==> config.mk <==
export PLATFORM = asap7
export DESIGN_NAME = spi_word_slave
export DESIGN_NICKNAME = d
export VERILOG_FILES = /design/src/rtl/eb3_spi_pkg.sv /design/src/rtl/spi_word_slave_sync2.sv /design/src/rtl/spi_word_slave.sv
export SDC_FILE = /design/constraint.sdc
export NUM_CORES = 1
export LEC_CHECK = 0
export BUFFER_PORTS_ARGS = -buffer_cell BUFx2_ASAP7_75t_R
export CAP_MARGIN = 30
export CORE_UTILIZATION = 50
export CORNER = BC
export CTS_BUF_LIST = BUFx16f_ASAP7_75t_R
export DETAILED_ROUTE_END_ITERATION = 8
export HOLD_SLACK_MARGIN = 10.0
export PLACE_DENSITY = 0.82
export SYNTH_ARGS = -nofsm -noshare
export SYNTH_HDL_FRONTEND = slang
export SYNTH_SLANG_ARGS = --single-unit
==> constraint.sdc <==
# times in ps, capacitances in fF
create_clock -name clk -period 210 [get_ports clk]
set_input_delay 31.5 -clock clk [delete_from_list [all_inputs] [get_ports clk]]
set_output_delay 31.5 -clock clk [all_outputs]
set_load 1 [all_outputs]
==> src/rtl/eb3_spi_pkg.sv <==
// +----------------------------------------------------------------------+
// | eb3_spi_pkg -- shared widths, bit indices and FSM states for SPI.    |
// | Rev 1.0                                                              |
// +----------------------------------------------------------------------+
`default_nettype none

package eb3_spi_pkg;

  localparam int WORD_W = 16;

  // Received word layout
  localparam int EOP_BIT   = 15;
  localparam int VALID_BIT = 14;

  // Status word layout
  localparam int ST_REQ_BIT    = 15;
  localparam int ST_UNDER_BIT  = 14;
  localparam int ST_OVER_BIT   = 13;
  localparam int ST_FE_BIT     = 12;
  localparam int ST_VER_HI     = 11;
  localparam int ST_VER_LO     = 8;
  localparam int ST_CNT_HI     = 7;
  localparam int ST_CNT_LO     = 0;

  localparam logic [3:0] VERSION = 4'h1;

  typedef enum logic [1:0] {
    ST_IDLE   = 2'd0,
    ST_SHIFT  = 2'd1,
    ST_STROBE = 2'd2
  } spi_state_e;

endpackage

`default_nettype wire

==> src/rtl/spi_word_slave_sync2.sv <==
// +----------------------------------------------------------------------+
// | sync2 -- two-flop synchronizer with configurable reset level.        |
// | Rev 1.0                                                              |
// +----------------------------------------------------------------------+
`default_nettype none

module sync2 #(
  parameter logic RESET_VAL = 1'b0
) (
  input  logic clk,
  input  logic reset,
  input  logic d,
  output logic q
);

  logic meta_q, meta_d;
  logic sync_q, sync_d;

  always_comb begin
    meta_d = d;
    sync_d = meta_q;
  end

  always_ff @(posedge clk or posedge reset) begin
    if (reset) begin
      meta_q <= RESET_VAL;
      sync_q <= RESET_VAL;
    end else begin
      meta_q <= meta_d;
      sync_q <= sync_d;
    end
  end

  assign q = sync_q;

endmodule

`default_nettype wire

==> src/rtl/spi_word_slave.sv <==
// +----------------------------------------------------------------------+
// | spi_word_slave -- SPI mode-0 16-bit word slave with status readback. |
// | Rev 1.0; SPI_WORD_COUNT_EN adds a word counter to status[7:0].       |
// +----------------------------------------------------------------------+
`default_nettype none

module spi_word_slave
  import eb3_spi_pkg::*;
(
  input  logic              clk,
  input  logic              reset,
  input  logic              spi_sclk,
  input  logic              spi_cs_n,
  input  logic              spi_mosi,
  output logic              spi_miso,
  output logic [WORD_W-1:0] spi_data,
  output logic              spi_data_strobe,
  input  logic              spi_data_request,
  input  logic              underflow,
  input  logic              overflow,
  output logic              framing_error
);

  logic sclk_s, cs_n_s, mosi_s;

  sync2 #(.RESET_VAL(1'b0)) u_sync_sclk (.clk(clk), .reset(reset), .d(spi_sclk), .q(sclk_s));
  sync2 #(.RESET_VAL(1'b1)) u_sync_cs_n (.clk(clk), .reset(reset), .d(spi_cs_n), .q(cs_n_s));
  sync2 #(.RESET_VAL(1'b0)) u_sync_mosi (.clk(clk), .reset(reset), .d(spi_mosi), .q(mosi_s));

  spi_state_e        state_q, state_d;
  logic              sclk_prev_q, sclk_prev_d;
  logic              cs_n_prev_q, cs_n_prev_d;
  logic [3:0]        bit_cnt_q, bit_cnt_d;
  logic [WORD_W-1:0] rx_q, rx_d;
  logic [WORD_W-1:0] tx_q, tx_d;
  logic [WORD_W-1:0] data_q, data_d;
  logic              fe_q, fe_d;
  logic              fe_shadow_q, fe_shadow_d;
  logic              strobe_cnt_q, strobe_cnt_d;
`ifdef SPI_WORD_COUNT_EN
  logic [7:0]        word_cnt_q, word_cnt_d;
`endif

  logic              sclk_rise, sclk_fall, cs_fall, cs_rise;
  logic              shift_en, fall_en, word_done;
  logic [WORD_W-1:0] rx_next;
  logic [WORD_W-1:0] status_w;

  assign sclk_rise = sclk_s & ~sclk_prev_q;
  assign sclk_fall = ~sclk_s & sclk_prev_q;
  assign cs_fall   = ~cs_n_s & cs_n_prev_q;
  assign cs_rise   = cs_n_s & ~cs_n_prev_q;
  // Edges are honoured only while CS was low, so a rise landing together
  // with CS release still completes the word.
  assign shift_en  = (state_q != ST_IDLE) && sclk_rise && !cs_n_prev_q;
  assign fall_en   = (state_q != ST_IDLE) && sclk_fall && !cs_n_prev_q;
  assign word_done = shift_en && (bit_cnt_q == 4'hF);
  assign rx_next   = {rx_q[WORD_W-2:0], mosi_s};

  always_comb begin
    status_w                       = '0;
    status_w[ST_REQ_BIT]           = spi_data_request;
    status_w[ST_UNDER_BIT]         = underflow;
    status_w[ST_OVER_BIT]          = overflow;
    status_w[ST_FE_BIT]            = fe_q;
    status_w[ST_VER_HI:ST_VER_LO]  = VERSION;
`ifdef SPI_WORD_COUNT_EN
    status_w[ST_CNT_HI:ST_CNT_LO]  = word_cnt_q;
`endif
  end

  always_comb begin
    state_d      = state_q;
    sclk_prev_d  = sclk_s;
    cs_n_prev_d  = cs_n_s;
    bit_cnt_d    = bit_cnt_q;
    rx_d         = rx_q;
    tx_d         = tx_q;
    data_d       = data_q;
    fe_d         = fe_q;
    fe_shadow_d  = fe_shadow_q;
    strobe_cnt_d = strobe_cnt_q;
`ifdef SPI_WORD_COUNT_EN
    word_cnt_d   = word_cnt_q;
`endif

    case (state_q)
      ST_IDLE: begin
        if (cs_fall) begin
          state_d     = ST_SHIFT;
          bit_cnt_d   = 4'd0;
          tx_d        = status_w;
          fe_shadow_d = fe_q;
        end
      end
      default: begin
        // The strobe always runs its full two cycles, even if CS has gone.
        if (state_q == ST_STROBE) begin
          if (strobe_cnt_q) state_d = cs_n_s ? ST_IDLE : ST_SHIFT;
          else              strobe_cnt_d = 1'b1;
        end else if (cs_n_s) begin
          state_d = ST_IDLE;
        end

        if (shift_en) begin
          rx_d      = rx_next;
          bit_cnt_d = bit_cnt_q + 4'd1;
        end

        if (word_done) begin
          data_d       = rx_next;
          state_d      = ST_STROBE;
          strobe_cnt_d = 1'b0;
`ifdef SPI_WORD_COUNT_EN
          word_cnt_d   = word_cnt_q + 8'd1;
`endif
          if (fe_shadow_q) begin
            fe_d        = 1'b0;
            fe_shadow_d = 1'b0;
          end
        end else if (fall_en) begin
          // The fall after a word boundary presents the next word's MSB.
          if (bit_cnt_q == 4'd0) begin
            tx_d        = status_w;
            fe_shadow_d = fe_q;
          end else begin
            tx_d = {tx_q[WORD_W-2:0], 1'b0};
          end
        end

        if (cs_rise && !word_done && ((bit_cnt_q != 4'd0) || shift_en)) begin
          fe_d = 1'b1;
        end
      end
    endcase
  end

  always_ff @(posedge clk or posedge reset) begin
    if (reset) begin
      state_q      <= ST_IDLE;
      sclk_prev_q  <= 1'b0;
      cs_n_prev_q  <= 1'b1;
      bit_cnt_q    <= 4'd0;
      rx_q         <= '0;
      tx_q         <= '0;
      data_q       <= '0;
      fe_q         <= 1'b0;
      fe_shadow_q  <= 1'b0;
      strobe_cnt_q <= 1'b0;
`ifdef SPI_WORD_COUNT_EN
      word_cnt_q   <= 8'd0;
`endif
    end else begin
      state_q      <= state_d;
      sclk_prev_q  <= sclk_prev_d;
      cs_n_prev_q  <= cs_n_prev_d;
      bit_cnt_q    <= bit_cnt_d;
      rx_q         <= rx_d;
      tx_q         <= tx_d;
      data_q       <= data_d;
      fe_q         <= fe_d;
      fe_shadow_q  <= fe_shadow_d;
      strobe_cnt_q <= strobe_cnt_d;
`ifdef SPI_WORD_COUNT_EN
      word_cnt_q   <= word_cnt_d;
`endif
    end
  end

  assign spi_miso        = (state_q != ST_IDLE) && !cs_n_prev_q && tx_q[WORD_W-1];
  assign spi_data        = data_q;
  assign spi_data_strobe = (state_q == ST_STROBE);
  assign framing_error   = fe_q;

endmodule

`default_nettype wire

==> results.yml, run 1 <==
run_status:
  outcome: "finished, final reports clean"
floorplan:
  start_util: 0.516
  pin_count: 27
  dieArea_um2: 112
  num_rows: 31
  coreArea_um2: 71.4
  die_h_um: 10.6
  die_w_um: 10.6
timing:
  setup-tns-final_ps: 0
  post-route-period-util: 0.969
  final_hold_viol_count: 0
  setup_ws_ps: 6.59
  tightest_slew_ps: 114
  fmax_ghz: 4.92
  final-setup-viol-count: 0
  slew_viol_final: 0
  rsz0062_at_grt: "false"
  finalClockSkew_ps: 3.56
  relSlewSlack: 0.643
  post-route-min-period_ps: 203
setup_path:
  start_kind: "flop"
  crit_slowest_cell: "DFFASRHQNx1"
  critical_path.cell_chain: "INVx1, AND3x1, NOR2x1, OAI21x1"
  max_stage_delay_ps: 54
  path_max_fanout: 14
  worstPathRequired_ps: 227
  worstReg2RegStart: "cs_n_prev_q"
  critical_path.startpoint: "cs_n_prev_q"
  ff2ff_setup_slack_ps: 7
  end_kind: "flop"
  worst-setup-path-type: "flop to flop"
  cp.arrival_ps: 220
cts:
  insertion_delay_ps: 34
  cts_buffers: 5
  clk_pin_slew_ps: 13
  cts_tree: "done"
  clock_sinks: 56
  cts_root_buf: "BUFx16f"
  cts_max_level: 2
  cts_buffer_depth: 2
placed_design:
  place_inst: 379
  place_ws_ps: 9.32
  dpl_cell_area_um2: 43.5
  port_buffers: 26
  dp.final_hpwl_um: 457
  place.gp.congestion: 0.582
logic_synthesis:
  syn_area_um2: 36.8
  ys_seq_elements: 56
  synth_fa_ha_area_frac: 0
  synth-async-reset-ratio: 1.00
  yosys_most_used_dff: "DFFASRHQNx1"
  synth.most_common_cell: "DFFASRHQNx1"
  synth_comb_area_leader: "compound AO/OA/AOI/OAI gates"
  synth_largest_area_cell: "DFFASRHQNx1"
  synthCells: 231
  synth_top_area_frac: 0.576
  synth_compound_area_frac: 0.206
  synth_cell_types: 25
  avgSynthCellArea_um2: 0.159
  yosysSeqAreaShare: 0.576
  synth_simple_gate_area_frac: 0.150
  synthTopCellsByCount: "DFFASRHQNx1, INVx1, AND2x2, AOI21x1, OAI21x1"
  synth_area_leaders: "DFFASRHQNx1, AOI21x1, AND2x2"
  ys_warn_count: 1
  synthXorXnorAreaFrac: 0
grt:
  first_global_vias: 2202
  overflow: 0
  grt_first_pass_wirelength_um: 998
  grt_use_total: 0.0689
  grt_max_degree: 19
final_layout:
  syn_to_final_growth_pct: 24.3
  utilization: 0.641
  layout.nets: 338
  layout-drive-gt1-share: 0.317
  antenna_cells: 0
  fillers: 355
  design_area_um2: 45.8
  stdcell_count: 393
detailed_routing:
  wire_per_inst_um: 1.50
  postRouteAntennaNets: 0
  wl_um: 590
  drt_iter0_drc: 50
  drcViolationCount: 0
  viasPerCell: 5.89
  drt_pass1_iterations: 4
  vias: 2313
power_and_ir_drop:
  power_density_nw_per_um2: 21300
  power.leakage_nw: 22.0
  ir_worst_vdd_v: 0.00731
worst_hold_path:
  hold_start: "spi_sclk"
  holdCritPathClass: "primary input to flop"
job:
  drv_cap: 0
==> layout by cell type, fill, tap and decap left out, types with 4 or more instances in the layout <==
| cell | count |
|---|---|
| BUFx16f | 5 |
| DFFASRHQNx1 | 56 |
| AND4x1 | 4 |
| INVx1 | 37 |
| AND2x2 | 34 |
| OR3x1 | 6 |
| TIEHIx1 | 56 |
| AO21x1 | 7 |
| OAI21x1 | 11 |
| BUFx2 | 32 |
| BUFx3 | 17 |
| OA21x2 | 9 |
| AOI21x1 | 31 |
| NOR2x1 | 5 |
==> cells by family (layout without fill, tap and decap cells) <==
family | Yosys count | in the layout
flip-flops | 56 | 56
AND/OR/NAND/NOR | 61 | 61
other | 1 | 56
AO/OA/AOI/OAI | 66 | 66
buffers and inverters | 47 | 92
==> routing by layer <==
layer / wire, um / vias up / share of wire / GRT usage
M7: 0 / - / 0 / 0
M2: 214 / 1302 / 0.36 / 0.147
M6: 0 / 0 / 0 / 0
M5: 17 / 0 / 0.029 / 0.0213
M4: 39 / 20 / 0.066 / 0.0215
M3: 318 / 102 / 0.54 / 0.146
M1: - / 889 / - / -
==> per-stage QoR <==
step                power [mW]  hold WS, ps
detailed placement       0.606         31.4
CTS                      0.977         21.0
floorplan                0.574         21.5
finish                   0.973         19.3
global placement         0.601         31.0
global route             0.998         21.4
==> final cells by class <==
type,count,area (um^2),share of cell area
Clock buffer,5,1.60,0.0350
Clock inverter,3,0.190,0.00414
Inverter,35,1.53,0.0335
Multi-Input combinational cell,127,13.1,0.287
Sequential cell,56,21.2,0.464
Tap cell,62,1.81,0.0395
Tie cell,56,2.45,0.0535
Timing Repair Buffer,49,3.82,0.0835
==> sequential cells by signal, summed over array words and instances, names as in the netlist, 2 cells and up <==
| name | flops |
|---|---|
| bit_cnt_q | 4 |
| tx_q | 8 |
| spi_data | 16 |
| rx_q | 15 |
| state_q | 2 |
==> where the power goes <==
group,leakage (nW),switching (mW),total [mW],internal [mW]
Clock,1.74,0.148,0.371,0.223
Combinational,14.0,0.0860,0.159,0.0728
Sequential,6.23,0.0596,0.443,0.384
Total,22.0,0.294,0.973,0.680
==> worst max-delay path: cells and delay by family, from the launching register on <==
kind / cells / cell delay, ps
DFF: 1 / 54
and+or+nand+nor: 2 / 95
buffers and inverters: 1 / 17
AOI/OAI and AO/OA: 1 / 18
==> worst paths after layout <==
| path | endpoint | cells past startpoint |
|---|---|---|
| max | tx_q[12] | 4 |
| min | u_sync_sclk.meta_q | 3 |
| max reg2reg | tx_q[12] | 4 |
| min reg2reg | u_sync_cs_n.q | 1 |
| max in group asynchronous | rx_q[4] | 3 |
| min in group asynchronous | spi_data[11] | 2 |
==> what timing repair did <==
action	CTS	global route
resized for setup	0	1
setup buffers	0	0
hold endpoints to repair	3	0
hold buffers	6	0
setup endpoints to repair	0	1
(Power assumes the default switching activity.)
==> run 2: changes to the inputs <==
--- a/config.mk
+++ b/config.mk
@@ -7,6 +7,7 @@
 export LEC_CHECK = 0
 export BUFFER_PORTS_ARGS = -buffer_cell BUFx2_ASAP7_75t_R
 export CAP_MARGIN = 30
+export CORE_MARGIN = 1.5
 export CORE_UTILIZATION = 50
 export CORNER = BC
 export CTS_BUF_LIST = BUFx16f_ASAP7_75t_R
==> run 2 against run 1 <==
Net effect:
- first-iteration DRC count is 32% higher
- combinational power hardly changed
- count of clock-buffer cells in the layout stayed put
- utilization is 0.12 points higher
- sequential share of layout area is 0.089 points lower
- clock power hardly changed
- critical endpoint is now spi_data[7]
- sequential power hardly changed
- register-to-register slack better by 3 ps
- critical path depth is 1 higher
- hold slack worse by 3.1 ps
==> results.yml, run 2 (synthesized netlist as in run 1, its figures left out) <==
detailed_routing:
  drt_pass1_iterations: 4
  drt_iter0_drc: 66
  wire_per_inst_um: 1.58
  postRouteAntennaNets: 0
  drcViolationCount: 0
  wl_um: 620
  vias: 2359
  viasPerCell: 6.00
timing:
  finalClockSkew_ps: 4.08
  rsz0062_at_grt: "false"
  tightest_slew_ps: 88.5
  setup-tns-final_ps: 0
  post-route-min-period_ps: 201
  setup_ws_ps: 9.16
  slew_viol_final: 0
  post-route-period-util: 0.956
  final-setup-viol-count: 0
  relSlewSlack: 0.723
  final_hold_viol_count: 0
  worst_hold_slack_ps: 16.3
  fmax_ghz: 4.98
setup_path:
  cp.arrival_ps: 219
  critical_path.cell_chain: "OR4x1, OR5x1, BUFx3, AND2x2, AOI21x1"
  end_kind: "flop"
  path_max_fanout: 9
  start_kind: "flop"
  crit_slowest_cell: "OR5x1"
  worst-setup-path-type: "flop to flop"
  cp_num_buf_inv: 1
  worstPathRequired_ps: 228
  path_delay_family: "simple AND/OR/NAND/NOR gates"
  max_stage_delay_ps: 53
cts:
  cts_max_level: 2
  post-cts-setup-buffers: 0
  cts_buffer_depth: 2
  cts_root_buf: "BUFx16f"
  cts_buffers: 5
  cts_tree: "done"
  insertion_delay_ps: 34
  clock_sinks: 56
  clk_pin_slew_ps: 11
placed_design:
  dpl_cell_area_um2: 43.6
  place_ws_ps: 10.6
  port_buffers: 26
  dp.final_hpwl_um: 467
  place.gp.congestion: 0.564
  place_inst: 380
grt:
  grt_use_m2: 0.120
  first_global_vias: 2369
  top_usage_layer: "M3"
  use_m3: 0.133
  overflow: 0
  use_m4: 0.0183
  grt_max_degree: 19
  grt_use_total: 0.0594
  grt_first_pass_wirelength_um: 1060
floorplan:
  die_w_um: 11.6
  num_rows: 31
  coreArea_um2: 71.4
  dieArea_um2: 134
  die_h_um: 11.6
  pin_count: 27
  start_util: 0.516
power_and_ir_drop:
  ir_worst_vdd_v: 0.00723
  power_density_nw_per_um2: 21200
  total_power_mw: 0.971
  power.leakage_nw: 22.0
final_layout:
  stdcell_count: 393
  layout-drive-gt1-share: 0.323
  design_area_um2: 45.9
  utilization: 0.642
  syn_to_final_growth_pct: 24.5
  layout.nets: 339
  final_cell_mix: "DFFASRHQNx1, TIEHIx1, INVx1"
  largest_reg_flops: 16
  seq_area_um2: 21.2
  antenna_cells: 0
  multi_input_area_um2: 13.2
  fillers: 393
run_status:
  outcome: "finished, final reports clean"
worst_hold_path:
  holdCritPathClass: "primary input to asynchronous set/reset pin"
job:
  drv_cap: 0
## run 2: timing repair
item	in CTS	in global routing
hold buffers	6	0
resized for setup	0	1
endpoints found under the hold margin	3	0
endpoints found under the setup margin	0	2
## run 2: report_power, final
part,internal (mW),switching [mW]
Sequential,0.384,0.0593
Clock,0.222,0.146
Combinational,0.0734,0.0867
Total,0.679,0.292
## run 2: path summary, 6_finish.rpt
| path | to | from | slack [ps] | cells past startpoint |
|---|---|---|---|---|
| setup / recovery | spi_data[7] | bit_cnt_q[0] | 9 | 5 |
| hold / removal | spi_data[5] | reset | 16 | 2 |
| setup reg to reg | spi_data[7] | bit_cnt_q[0] | 9 | 5 |
| hold reg to reg | u_sync_sclk.q | u_sync_sclk.meta_q | 32 | 1 |
| max in group asynchronous | rx_q[12] | reset | 135 | 3 |
| min in group clk | tx_q[14] | underflow | 19 | 4 |
## run 2: routing by layer
| layer | wire [um] | vias to the layer above | part of all wire |
|---|---|---|---|
| M1 | - | 890 | - |
| M2 | 217 | 1335 | 0.35 |
| M3 | 340 | 114 | 0.55 |
| M4 | 46 | 20 | 0.074 |
| M5 | 15 | 0 | 0.024 |
| M6 | 0 | 0 | 0 |
| M7 | 0 | - | 0 |
## run 2: layout make-up
type	instances	area share
Clock inverter	2	0.00318
Multi-Input combinational cell	127	0.287
Timing Repair Buffer	50	0.0852
Clock buffer	5	0.0350
Inverter	35	0.0334
Sequential cell	56	0.463
Tie cell	56	0.0534
Tap cell	62	0.0394
## run 2: worst reg2reg max path, stage by stage, from the launching register on
cell	delay (ps)
DFFASRHQNx1	43
OR4x1	36
OR5x1	54
BUFx3	27
AND2x2	19
AOI21x1	8
==> run 3: changes to the inputs <==
--- a/config.mk
+++ b/config.mk
@@ -5,15 +5,17 @@
 export SDC_FILE = /design/constraint.sdc
 export NUM_CORES = 1
 export LEC_CHECK = 0
+export ABC_AREA = 1
 export BUFFER_PORTS_ARGS = -buffer_cell BUFx2_ASAP7_75t_R
 export CAP_MARGIN = 30
-export CORE_MARGIN = 1.5
+export CORE_MARGIN = 2
 export CORE_UTILIZATION = 50
 export CORNER = BC
 export CTS_BUF_LIST = BUFx16f_ASAP7_75t_R
 export DETAILED_ROUTE_END_ITERATION = 8
 export HOLD_SLACK_MARGIN = 10.0
 export PLACE_DENSITY = 0.82
+export RECOVER_POWER = 25
 export SYNTH_ARGS = -nofsm -noshare
 export SYNTH_HDL_FRONTEND = slang
 export SYNTH_SLANG_ARGS = --single-unit
==> run 3 against run 2 <==
Net effect:
- non-clock buffer count decreased by 12
- combinational power increased by 24%
- first-iteration DRC count decreased by 15%
- synthesized area increased by 2.4%
- cell count increased by 1.5%
- sequential share of layout area about the same
- register-to-register slack improved by 6 ps
- largest cell class unchanged
==> results.yml, run 3 <==
timing:
  setup-tns-final_ps: 0
  tightest_slew_ps: 175
  fmax_ghz: 5.15
  final-setup-viol-count: 0
  rsz0062_at_grt: "false"
  post-route-period-util: 0.925
  post-route-min-period_ps: 194
  finalClockSkew_ps: 2.78
  relSlewSlack: 0.453
  slew_viol_final: 0
  final_hold_viol_count: 0
floorplan:
  pin_count: 27
  start_util: 0.525
  coreArea_um2: 71.9
  die_h_um: 12.7
  num_rows: 31
  dieArea_um2: 161
  die_w_um: 12.7
run_status:
  outcome: "finished, final reports clean"
cts:
  cts_buffers: 5
  cts_tree: "done"
  cts_buffer_depth: 2
  post-cts-setup-buffers: 0
  cts_root_buf: "BUFx16f"
  clock_sinks: 56
  insertion_delay_ps: 33
  cts_max_level: 2
  clk_pin_slew_ps: 11
detailed_routing:
  drcViolationCount: 0
  vias: 2314
  viasPerCell: 5.80
  drt_iter0_drc: 56
  wl_um: 584
  drt_pass1_iterations: 4
  wire_per_inst_um: 1.46
  postRouteAntennaNets: 0
job:
  drv_cap: 0
logic_synthesis:
  synthTopCellsByCount: "DFFASRHQNx1, INVx1, OAI21x1, NOR2x1, AO21x1"
  syn_area_um2: 37.7
  synth_area_leaders: "DFFASRHQNx1, OAI21x1, NOR2x1"
  yosysSeqAreaShare: 0.563
  synth_cell_types: 22
  synth_largest_area_cell: "DFFASRHQNx1"
  synth-async-reset-ratio: 1.00
  ys_seq_elements: 56
  ys_warn_count: 1
  synth_top_area_frac: 0.563
  yosys_most_used_dff: "DFFASRHQNx1"
  synth.most_common_cell: "DFFASRHQNx1"
  avgSynthCellArea_um2: 0.155
  synthCells: 244
final_layout:
  syn_to_final_growth_pct: 21.7
  seq_area_um2: 21.2
  antenna_cells: 0
  final_cell_mix: "DFFASRHQNx1, TIEHIx1, INVx1"
  fillers: 357
  layout-drive-gt1-share: 0.211
  layout.nets: 344
  design_area_um2: 45.9
  multi_input_area_um2: 13.9
  largest_reg_flops: 16
power_and_ir_drop:
  power_density_nw_per_um2: 21300
  power.leakage_nw: 21.1
  total_power_mw: 0.980
  ir_worst_vdd_v: 0.00629
setup_path:
  worst-setup-path-type: "flop to flop"
  ff2ff_setup_slack_ps: 16
  cp.arrival_ps: 212
  reg2reg_depth: 7
  path_max_fanout: 7
  end_kind: "flop"
  worstPathRequired_ps: 228
  start_kind: "flop"
worst_hold_path:
  holdCritPathClass: "primary input to flop"
  hold_path_depth: 3
placed_design:
  dpl_cell_area_um2: 43.7
  place.gp.congestion: 0.523
  port_buffers: 26
  dp.final_hpwl_um: 435
grt:
  grt_first_pass_wirelength_um: 1020
  first_global_vias: 2210
  overflow: 0
  grt_max_degree: 57
  grt_use_total: 0.0467
## run 3: changes by cell type after synthesis, moves of 4 or more
cell / before / now
AND2x2: 34 / 5
AOI21x1: 31 / 6
NAND2x1: 3 / 25
NOR2x1: 5 / 27
AO21x1: 7 / 26
OAI21x1: 11 / 28
BUFx2: 10 / 3
OR3x1: 6 / 0
AND4x1: 4 / 0
## run 3: final timing paths
check	startpoint	end
setup reg to reg	state_q[1]	tx_q[14]
setup / recovery	state_q[1]	tx_q[14]
hold / removal	spi_mosi	u_sync_mosi.meta_q
min in group asynchronous	reset	spi_data[9]
hold reg to reg	u_sync_mosi.meta_q	u_sync_mosi.q
max in group asynchronous	reset	u_sync_cs_n.q
## run 3: timing repair
| action | CTS | global route |
|---|---|---|
| resized for setup | 0 | 0 |
| hold buffers | 6 | 0 |
| endpoints found under the hold margin | 3 | 0 |
## run 3: kinds of logic (layout without fill, tap and decap cells)
kind of cell    Yosys count  count (layout)  share of synthesized area
buf+inv                  47              85                     0.0684
compound gates           73              73                      0.203
other cells               1              56                    0.00116
flops                    56              56                      0.563
simple gates             67              67                      0.164
## run 3: cell type report
class,count,area share
timing repair buffer,38,0.0645
tie,56,0.0534
clock inverter,3,0.00476
clock buffer,5,0.0349
multi-input combinational,140,0.302
sequential,56,0.463
tap,62,0.0394
inverter,39,0.0388
## run 3: power by group
| group | leakage, nW | switching (mW) | total, mW | internal (mW) |
|---|---|---|---|---|
| Combinational | 13.4 | 0.122 | 0.199 | 0.0768 |
| Clock | 1.78 | 0.154 | 0.378 | 0.224 |
| Sequential | 5.91 | 0.0564 | 0.402 | 0.346 |
## run 3: critical path, stage by stage, from the launching register on
cell and delay [ps]:
DFFASRHQNx1 60, NAND2x2 16, NOR2x1 16, INVx2 13
NAND2x1 27, BUFx3 26, OAI21x1 12, OAI21x1 7
## run 3: per-stage QoR
| stage | hold WS (ps) | worst slack (ps) | std cells | utilization |
|---|---|---|---|---|
| 2_1_floorplan | 21.5 | 27.6 | 299 | - |
| 6_report | 21.1 | 15.6 | 399 | 0.639 |
| 5_1_grt | 19.0 | 5.89 | 399 | 0.639 |
| 4_1_cts | 20.7 | 15.4 | 399 | 0.640 |
| 3_3_place_gp | 31.1 | 22.3 | 385 | 0.608 |
| 3_5_place_dp | 31.7 | 17.5 | 385 | 0.608 |
## run 3: routing by layer
layer,routed length [um],track usage,up-vias
M7,0,0,-
M6,0,0,0
M5,15,0.0143,0
M4,46,0.0161,20
M3,309,0.0991,95
M2,212,0.0968,1308
M1,-,-,891
